**src/rtl/instr_sequencer.sv**
```systemverilog
// Programmable instruction-address sequencer: replays (address, dwell) entries
// into the MIPS core after a reset pulse, once or in a loop.
module instr_sequencer #(
    parameter int ADDR_W  = 8,
    parameter int DEPTH   = 8,
    parameter int DWELL_W = 4,
    parameter int RST_CYC = 2,
    parameter int PASS_W  = 8,
    parameter int IDX_W   = $clog2(DEPTH)
) (
    input  logic              clk,
    input  logic              rst,
    input  logic              cfg_we,
    input  logic [IDX_W-1:0]  cfg_idx,
    input  logic [ADDR_W-1:0] cfg_addr,
    input  logic [DWELL_W-1:0] cfg_dwell,
    input  logic [IDX_W:0]    len,
    input  logic              loop_en,
    input  logic              start,
    input  logic              stop,
    output logic [ADDR_W-1:0] cur_add,
    output logic              cur_valid,
    output logic              core_rst,
    output logic              busy,
    output logic              done,
    output logic [IDX_W-1:0]  step_idx,
    output logic [PASS_W-1:0] pass_cnt
);

    typedef enum logic [1:0] {S_IDLE, S_RST_HOLD, S_RUN, S_DONE} state_t;

    localparam int HOLD_W = (RST_CYC > 2) ? $clog2(RST_CYC) : 1;
    localparam logic [HOLD_W-1:0] HOLD_INIT = HOLD_W'(RST_CYC - 1);
    localparam logic [IDX_W:0]    LEN_MAX   = (IDX_W + 1)'(DEPTH);

    state_t              state, state_d;
    logic [ADDR_W-1:0]   mem_addr  [DEPTH];
    logic [DWELL_W-1:0]  mem_dwell [DEPTH];
    logic [HOLD_W-1:0]   hold_cnt, hold_d;
    logic [DWELL_W-1:0]  dwell_cnt, dwell_d;
    logic [IDX_W:0]      len_q, len_d, len_clamped;
    logic                loop_q, loop_d;
    logic [ADDR_W-1:0]   cur_add_d;
    logic                cur_valid_d, core_rst_d, busy_d, done_d;
    logic [IDX_W-1:0]    step_idx_d, idx_inc;
    logic [PASS_W-1:0]   pass_d;
    logic                cfg_open, last_entry;

    assign cfg_open   = (state == S_IDLE) || (state == S_DONE);
    assign idx_inc    = step_idx + 1'b1;
    assign last_entry = ({1'b0, step_idx} == (len_q - 1'b1));

    always_comb begin
        if (len == '0)          len_clamped = (IDX_W + 1)'(1);
        else if (len > LEN_MAX) len_clamped = LEN_MAX;
        else                    len_clamped = len;
    end

    // NOTE: program memory is reset explicitly so a replay right after rst
    // presents zeros instead of entries left over from the previous program.
    always_ff @(posedge clk) begin
        if (rst) begin
            for (int i = 0; i < DEPTH; i++) begin
                mem_addr[i]  <= '0;
                mem_dwell[i] <= '0;
            end
        end else if (cfg_we && cfg_open) begin
            mem_addr[cfg_idx]  <= cfg_addr;
            mem_dwell[cfg_idx] <= cfg_dwell;
        end
    end

    always_comb begin
        // NOTE: every next-state value defaults to "hold" first, so no path
        // through the case below can leave one unassigned and infer a latch.
        state_d     = state;
        hold_d      = hold_cnt;
        dwell_d     = dwell_cnt;
        len_d       = len_q;
        loop_d      = loop_q;
        cur_add_d   = cur_add;
        cur_valid_d = cur_valid;
        core_rst_d  = core_rst;
        busy_d      = busy;
        done_d      = done;
        step_idx_d  = step_idx;
        pass_d      = pass_cnt;

        case (state)
            S_IDLE, S_DONE: begin
                if (stop) begin
                    state_d = S_IDLE;
                    done_d  = 1'b0;
                end else if (start) begin
                    state_d     = S_RST_HOLD;
                    len_d       = len_clamped;
                    loop_d      = loop_en;
                    done_d      = 1'b0;
                    pass_d      = '0;
                    hold_d      = HOLD_INIT;
                    core_rst_d  = 1'b1;
                    busy_d      = 1'b1;
                    cur_valid_d = 1'b0;
                end
            end
            S_RST_HOLD: begin
                if (stop) begin
                    state_d     = S_IDLE;
                    core_rst_d  = 1'b0;
                    cur_valid_d = 1'b0;
                    busy_d      = 1'b0;
                end else if (hold_cnt == '0) begin
                    state_d     = S_RUN;
                    step_idx_d  = '0;
                    cur_add_d   = mem_addr[0];
                    dwell_d     = mem_dwell[0];
                    core_rst_d  = 1'b0;
                    cur_valid_d = 1'b1;
                end else begin
                    hold_d = hold_cnt - 1'b1;
                end
            end
            S_RUN: begin
                if (stop) begin
                    state_d     = S_IDLE;
                    core_rst_d  = 1'b0;
                    cur_valid_d = 1'b0;
                    busy_d      = 1'b0;
                end else if (dwell_cnt != '0) begin
                    dwell_d = dwell_cnt - 1'b1;
                end else if (!last_entry) begin
                    step_idx_d = idx_inc;
                    cur_add_d  = mem_addr[idx_inc];
                    dwell_d    = mem_dwell[idx_inc];
                end else begin
                    if (pass_cnt != '1) pass_d = pass_cnt + 1'b1;
                    if (loop_q) begin
                        // Wrap straight back to entry 0; the core is not reset again.
                        step_idx_d = '0;
                        cur_add_d  = mem_addr[0];
                        dwell_d    = mem_dwell[0];
                    end else begin
                        state_d     = S_DONE;
                        cur_valid_d = 1'b0;
                        busy_d      = 1'b0;
                        done_d      = 1'b1;
                    end
                end
            end
            default: state_d = S_IDLE;
        endcase
    end

    always_ff @(posedge clk) begin
        if (rst) begin
            state     <= S_IDLE;
            hold_cnt  <= '0;
            dwell_cnt <= '0;
            len_q     <= '0;
            loop_q    <= 1'b0;
            cur_add   <= '0;
            cur_valid <= 1'b0;
            core_rst  <= 1'b0;
            busy      <= 1'b0;
            done      <= 1'b0;
            step_idx  <= '0;
            pass_cnt  <= '0;
        end else begin
            state     <= state_d;
            hold_cnt  <= hold_d;
            dwell_cnt <= dwell_d;
            len_q     <= len_d;
            loop_q    <= loop_d;
            cur_add   <= cur_add_d;
            cur_valid <= cur_valid_d;
            core_rst  <= core_rst_d;
            busy      <= busy_d;
            done      <= done_d;
            step_idx  <= step_idx_d;
            pass_cnt  <= pass_d;
        end
    end

endmodule

```
**config.mk**
```make
export PLATFORM = asap7
export DESIGN_NAME = instr_sequencer
export DESIGN_NICKNAME = d
export VERILOG_FILES = /design/src/rtl/instr_sequencer.sv
export SDC_FILE = /design/constraint.sdc
export NUM_CORES = 1
export LEC_CHECK = 0
export BUFFER_PORTS_ARGS = -buffer_cell BUFx4_ASAP7_75t_R
export CORE_UTILIZATION = 59
export CORNER = BC
export DETAILED_ROUTE_END_ITERATION = 6
export PLACE_DENSITY = 0.77
export SYNTH_ARGS = -nofsm -noshare
export SYNTH_HDL_FRONTEND = slang
export SYNTH_SLANG_ARGS = --single-unit
```
**constraint.sdc**
```tcl
# times in ps, capacitances in fF
create_clock -name clk -period 270 [get_ports clk]
set_input_delay 13.5 -clock clk [delete_from_list [all_inputs] [get_ports clk]]
set_output_delay 13.5 -clock clk [all_outputs]
set_load 0.5 [all_outputs]
```
[Word level (Yosys, flattened, before mapping)]
Memory sizes are Yosys's and may differ from the RTL's.
Index checks and enable logic that the tools add are counted.
Operators by class
  reductions and logical operators: 21
  $lt $le $gt $ge: 1
  bitwise operators: 1
  muxes and demuxes: 75
  add/subtract/negate cells: 5
  equal/unequal tests: 23
Operators by type and width (count)
  $mux 8: 13
  $mux 4: 9
  $pmux 8 s2: 2
  $mux 1: 27
  $mux 3: 8
  $reduce_and 6->1: 4
  $ne 2x2->1 const B: 11
  $ne 3x3->1 const B: 6
  $mux 2: 8
  $reduce_and 5->1: 2
  $pmux 1 s3: 3
  $add 8x1->8 const B: 1
  $ne 8x8->1 const B: 1
  $pmux 4 s2: 1
  $reduce_and 4->1: 2
  $reduce_or 8->1: 1
  $sub 4x1->4 const B: 2
  $reduce_and 7->1: 1
  $pmux 2 s3: 1
  $pmux 3 s2: 1
  $reduce_bool 2->1: 3
  $eq 2x2->1 const B: 2
  $eq 3x4->1: 1
  $gt 4x4->1 const B: 1
  14 further kinds: 15
Storage, ports and cells
  logic and storage cells: 140
  memories kept: 2
  output and inout bits: 23
  input bits: 25
  memory bits (writable): 96
  bits in registers: 35
Memory list
  mem_addr: words 8, bits a word 8, read ports 2, clocked after Yosys merged registers in 0, wr ports 8, line 37  | logic [ADDR_W-1:0] mem_addr [DEPTH];
  mem_dwell: words 8, bits a word 4, read ports 2, clocked after Yosys merged registers in 0, wr ports 8, line 38  | logic [DWELL_W-1:0] mem_dwell [DEPTH];

[Longest topological paths before layout]
  word-level depth: 8
  depth in mapped cells: 10
  mapped depth without buffers: 7

[Worst setup path before layout]
OpenSTA, ideal clock, no wires.
  path kind: register to register
  start: register state[1]
  end: memory mem_dwell[0][2]
  clock period less this slack: 231.5 ps
  path buffers: 2
  data required time: 255.0 ps
  setup slack: 38.5 ps
  library setup time: 15.0 ps
  stages on the path, launching flop included: 10
  data arrival time: 216.5 ps
  cells stage by stage: DFFHQNx1 -> INVx3 -> NAND2x2 -> NAND2x1 -> OR4x1 -> OR3x1 -> BUFx3 -> BUFx6f -> OAI21x1 -> OA21x2
RTL lines
  start, declared: line 36  | state_t state, state_d;
  start signal, assigned: line 169  | state <= state_d;
  end, declared: line 38

[Worst setup path in the final report]
  start: register step_idx[2]
  end: register pass_cnt[6]
On the way
  cells in the longest elaborated chain, start to end: 3
Ends and longest elaborated chain
  start, declared: line 26  | output logic [IDX_W-1:0] step_idx,
  start signal, assigned: line 179  | step_idx <= step_idx_d;
  $eq 3x4->1: line 51  | assign last_entry = ({1'b0, step_idx} == (len_q - 1'b1));
  $ne 2x2->1 (no line)
  $reduce_and 7->1 (no line)
  end signal, assigned: line 180  | pass_cnt <= pass_d;
  end, declared: line 27  | output logic [PASS_W-1:0] pass_cnt
Every way passes these cells.
A chain may end at the register's enable or synchronous reset.

==> impl_metrics.xml <==
<?xml version="1.0" encoding="UTF-8"?>
<metrics>
  <group name="run_status">
    <metric name="outcome" unit="">finished clean</metric>
  </group>
  <group name="place">
    <metric name="place_congestion" unit="">0.577</metric>
    <metric name="port-buffer-count" unit="">47</metric>
    <metric name="dp_cells" unit="">849</metric>
    <metric name="place.detailed.hpwl" unit="mm">1.39</metric>
    <metric name="dpl-instance-area" unit="um^2">104</metric>
  </group>
  <group name="global_route">
    <metric name="first_global_vias" unit="">6777</metric>
    <metric name="grt_first_pass_wirelength" unit="mm">3.31</metric>
    <metric name="gr-usage-all-layers" unit="%">11.3</metric>
    <metric name="pin_count_of_the_biggest_net_entering_global_routing" unit="">78</metric>
    <metric name="globalRoute.totalOverflow" unit="">0</metric>
  </group>
  <group name="route">
    <metric name="drtPass1Iterations" unit="">4</metric>
    <metric name="1st_iter_drt_viols" unit="">212</metric>
    <metric name="routedWlPerCell" unit="um">2.23</metric>
    <metric name="route.detailed.drc" unit="">0</metric>
    <metric name="drtAntennaViolNets" unit="">0</metric>
    <metric name="total_wire_length_after_detailed_routing" unit="mm">2.06</metric>
    <metric name="num_vias" unit="">7256</metric>
    <metric name="via_per_inst" unit="">7.86</metric>
  </group>
  <group name="timing">
    <metric name="setup_total_negative_slack" unit="ps">0</metric>
    <metric name="finalSetupViolCount" unit="">0</metric>
    <metric name="final-max-slew-violation-count" unit="">0</metric>
    <metric name="worst_slew_pin_slew" unit="ps">250</metric>
    <metric name="worst_clock_skew" unit="ps">4.60</metric>
    <metric name="max_freq" unit="MHz">3790</metric>
    <metric name="final_critical_delay_including_setup_and_external_delays" unit="ps">264</metric>
    <metric name="post_route_clock_period_utilization" unit="%">97.6</metric>
    <metric name="max_slew_margin" unit="%">21.9</metric>
    <metric name="final-hold-violation-count" unit="">0</metric>
    <metric name="setup_repair_after_global_routing_missed_its_margin" unit="">no</metric>
  </group>
  <group name="setup_path">
    <metric name="critical_path_arrival" unit="ps">310</metric>
    <metric name="crit_required" unit="ps">317</metric>
    <metric name="worst-setup-path-type" unit="">reg -&gt; reg</metric>
    <metric name="worstSetupStartpointType" unit="">flop</metric>
    <metric name="category_of_the_worst_setup_path_capture_point" unit="">flop</metric>
    <metric name="timing.critical_path.fanout_max" unit="">18</metric>
  </group>
  <group name="pwr">
    <metric name="p_comb_share" unit="%">9.6</metric>
    <metric name="power-per-cell-area" unit="nW/um^2">16000</metric>
    <metric name="p_leak" unit="uW">0.0765</metric>
    <metric name="pwr-share-seq" unit="%">43.7</metric>
    <metric name="p_sw" unit="uW">414</metric>
    <metric name="ir_worst_vdd" unit="uV">6730</metric>
    <metric name="power.share.switching" unit="%">22.9</metric>
    <metric name="clkPwrFrac" unit="%">46.7</metric>
    <metric name="power.total" unit="uW">1800</metric>
    <metric name="p_int" unit="uW">1390</metric>
  </group>
  <group name="clocking">
    <metric name="cts_max_level" unit="">4</metric>
    <metric name="clk-insertion-delay-late" unit="ps">62</metric>
    <metric name="clk_pin_slew" unit="ps">11</metric>
    <metric name="cts_root_buffer" unit="">BUFx4_ASAP7_75t_R</metric>
    <metric name="cts_num_sinks" unit="">131</metric>
    <metric name="cts_made_buffers" unit="">17</metric>
    <metric name="cts_tree" unit="">done</metric>
    <metric name="cts-root-to-sink-buffers" unit="">2</metric>
    <metric name="postCtsResizedCells" unit="">0</metric>
  </group>
  <group name="synthesis">
    <metric name="gate_count_post_synth" unit="">749</metric>
    <metric name="ys.warnings.count" unit="">1</metric>
    <metric name="mappedNetlistArea" unit="um^2">100</metric>
    <metric name="synth.top_cells.by_area" unit="">DFFHQNx1_ASAP7_75t_R (38%), OA21x2_ASAP7_75t_R (8.0%), OAI21x1_ASAP7_75t_R (7.4%)</metric>
    <metric name="yosysSeqAreaShare" unit="%">38.1</metric>
    <metric name="syn_nets" unit="">774</metric>
    <metric name="ys_seq_elements" unit="">131</metric>
    <metric name="synth_top_area_share" unit="%">38.1</metric>
    <metric name="synth_area_leader_cell" unit="">DFFHQNx1_ASAP7_75t_R</metric>
    <metric name="yosysUniqueCellTypes" unit="">43</metric>
    <metric name="synthFlopType" unit="">DFFHQNx1_ASAP7_75t_R</metric>
    <metric name="synth_area_per_cell" unit="um^2">0.134</metric>
    <metric name="postSynth.asyncResetShare" unit="%">0</metric>
  </group>
  <group name="layout">
    <metric name="multi_input_comb_area" unit="um^2">52.9</metric>
    <metric name="area_delta_synth_final" unit="%">12.6</metric>
    <metric name="layoutNonFillerInstCount" unit="">923</metric>
    <metric name="n_fill_cell" unit="">834</metric>
    <metric name="finish.instance_area" unit="um^2">113</metric>
    <metric name="final_net_count" unit="">841</metric>
    <metric name="num_antenna_cells" unit="">0</metric>
    <metric name="drive_above_1_share" unit="%">37.8</metric>
    <metric name="sequential_cell_area" unit="um^2">38.2</metric>
  </group>
  <group name="die">
    <metric name="height_of_the_die" unit="um">15.0</metric>
    <metric name="die_area" unit="um^2">226</metric>
    <metric name="core_region_area" unit="um^2">164</metric>
    <metric name="row_count" unit="">47</metric>
    <metric name="die_w" unit="um">15.0</metric>
    <metric name="floorplan.initialDensity" unit="%">60.9</metric>
    <metric name="top_level_ports" unit="">48</metric>
  </group>
  <group name="run">
    <metric name="drv_cap" unit="">0</metric>
  </group>
  <group name="min_path">
    <metric name="worstHoldPathType" unit="">in -&gt; reg</metric>
  </group>
</metrics>
[cell usage in the layout (no fill, tap or decap), types with 2 or more instances in the layout]
master,count
NOR3x1_ASAP7_75t_R,24
AO21x1_ASAP7_75t_R,61
OA21x2_ASAP7_75t_R,79
INVx5_ASAP7_75t_R,2
AO221x1_ASAP7_75t_R,2
AND4x1_ASAP7_75t_R,10
AOI21x1_ASAP7_75t_R,4
OAI22x1_ASAP7_75t_R,4
OR3x1_ASAP7_75t_R,59
INVx1_ASAP7_75t_R,57
INVx2_ASAP7_75t_R,3
INVx3_ASAP7_75t_R,3
DFFHQNx1_ASAP7_75t_R,131
NOR2x1_ASAP7_75t_R,16
OAI21x1_ASAP7_75t_R,64
MAJx2_ASAP7_75t_R,2
NAND2x2_ASAP7_75t_R,2
AO21x2_ASAP7_75t_R,8
AOI22x1_ASAP7_75t_R,2
AND3x1_ASAP7_75t_R,27
OA211x2_ASAP7_75t_R,31
AND2x2_ASAP7_75t_R,17
BUFx10_ASAP7_75t_R,16
BUFx6f_ASAP7_75t_R,12
AO33x2_ASAP7_75t_R,2
BUFx24_ASAP7_75t_R,2
OR4x1_ASAP7_75t_R,7
BUFx4f_ASAP7_75t_R,4
AOI211x1_ASAP7_75t_R,13
NAND3x1_ASAP7_75t_R,2
AO32x1_ASAP7_75t_R,7
AOI221x1_ASAP7_75t_R,2
BUFx2_ASAP7_75t_R,45
BUFx3_ASAP7_75t_R,12
OR2x2_ASAP7_75t_R,7
OA22x2_ASAP7_75t_R,9
NAND2x1_ASAP7_75t_R,21
OA222x2_ASAP7_75t_R,4
BUFx4_ASAP7_75t_R,48
[critical path: stages, from the launching register on]
cell                  delay, ps
DFFHQNx1_ASAP7_75t_R         60
XNOR2x1_ASAP7_75t_R          24
OA211x2_ASAP7_75t_R          30
OA21x2_ASAP7_75t_R           34
AO21x1_ASAP7_75t_R           44
OA211x2_ASAP7_75t_R          42
AOI211x1_ASAP7_75t_R         11
[flip-flops by register name, indices dropped and copies added, names as in the netlist]
register	flops
len_q	4
state	2
mem_addr	64
pass_cnt	8
cur_valid	1
mem_dwell	32
step_idx	3
dwell_cnt	4
core_rst	1
busy	1
hold_cnt	1
cur_add	8
done	1
loop_q	1
[area by class of cell]
type                            instances  share of cell area, %
Sequential cell                       131                   33.8
Timing Repair Buffer                  112                   9.38
Clock buffer                           28                   4.64
Multi-Input combinational cell        492                   46.9
Clock inverter                          4                  0.310
Inverter                               62                   2.51
Tap cell                               94                   2.43
[kinds of logic after synthesis]
| kind of cell | after synthesis | synth area share [%] |
|---|---|---|
| AOI/OAI and AO/OA | 293 | 32.8 |
| and+or+nand+nor | 194 | 19.3 |
| DFF | 131 | 38.1 |
| buffers and inverters | 126 | 9.05 |
| xor gates and xnor gates | 3 | 0.495 |
| adders and majority gates | 2 | 0.262 |
[cell usage after synthesis (8+ instances only)]
cell	n
NOR3x1_ASAP7_75t_R	24
AO21x1_ASAP7_75t_R	61
AOI211x1_ASAP7_75t_R	13
AO21x2_ASAP7_75t_R	8
OR3x1_ASAP7_75t_R	59
AND4x1_ASAP7_75t_R	10
NOR2x1_ASAP7_75t_R	16
AND3x1_ASAP7_75t_R	27
OA211x2_ASAP7_75t_R	31
OA21x2_ASAP7_75t_R	79
OA22x2_ASAP7_75t_R	9
AND2x2_ASAP7_75t_R	17
OAI21x1_ASAP7_75t_R	64
NAND2x1_ASAP7_75t_R	21
BUFx6f_ASAP7_75t_R	12
DFFHQNx1_ASAP7_75t_R	131
BUFx3_ASAP7_75t_R	19
INVx1_ASAP7_75t_R	57
BUFx2_ASAP7_75t_R	30
[what timing repair did]
action | 4_1_cts | 5_1_grt
hold endpoints to repair | 105 | 0
hold buffers | 41 | 0
setup buffers | 0 | 1
endpoints found under the setup margin | 0 | 8
[final timing paths]
| path | slack [ps] | cells after the start | startpoint | to |
|---|---|---|---|---|
| worst max-delay path | 6 | 6 | step_idx[2] | pass_cnt[6] |
| worst min-delay path | 3 | 4 | loop_en | loop_q |
| worst max register to register | 6 | 6 | step_idx[2] | pass_cnt[6] |
| worst min register to register | 40 | 1 | busy | busy |
[layer usage]
layer / vias up / part of all wire [%] / wire (um) / track usage, %
M3: 475 / 51 / 1050 / 23.4
M6: 0 / 0 / 0 / 0
M2: 3921 / 37 / 757 / 25.7
M1: 2809 / - / - / -
M4: 51 / 9.9 / 204 / 2.80
M5: 0 / 2.4 / 49 / 2.75
M7: - / 0 / 0 / 0
[metrics by stage]
step / setup WS (ps) / hold slack [ps] / utilization [%]
3_3_place_gp: 19.9 / 39.4 / 63.3
5_1_grt: 2.78 / 0.876 / 68.6
3_5_place_dp: 15.1 / 40.1 / 63.3
4_1_cts: 7.55 / 2.49 / 68.5
6_report: 6.46 / 2.56 / 68.6
2_1_floorplan: 38.5 / 17.1 / -
[power groups by stage]
stage	clock [uW]	combinational, uW	sequential (uW)
global route	870	179	790
floorplan	0	126	808
CTS	844	171	790
detailed placement	0	158	811
global placement	0	155	811
finish	843	172	789
Power figures use the tool's default switching activity.
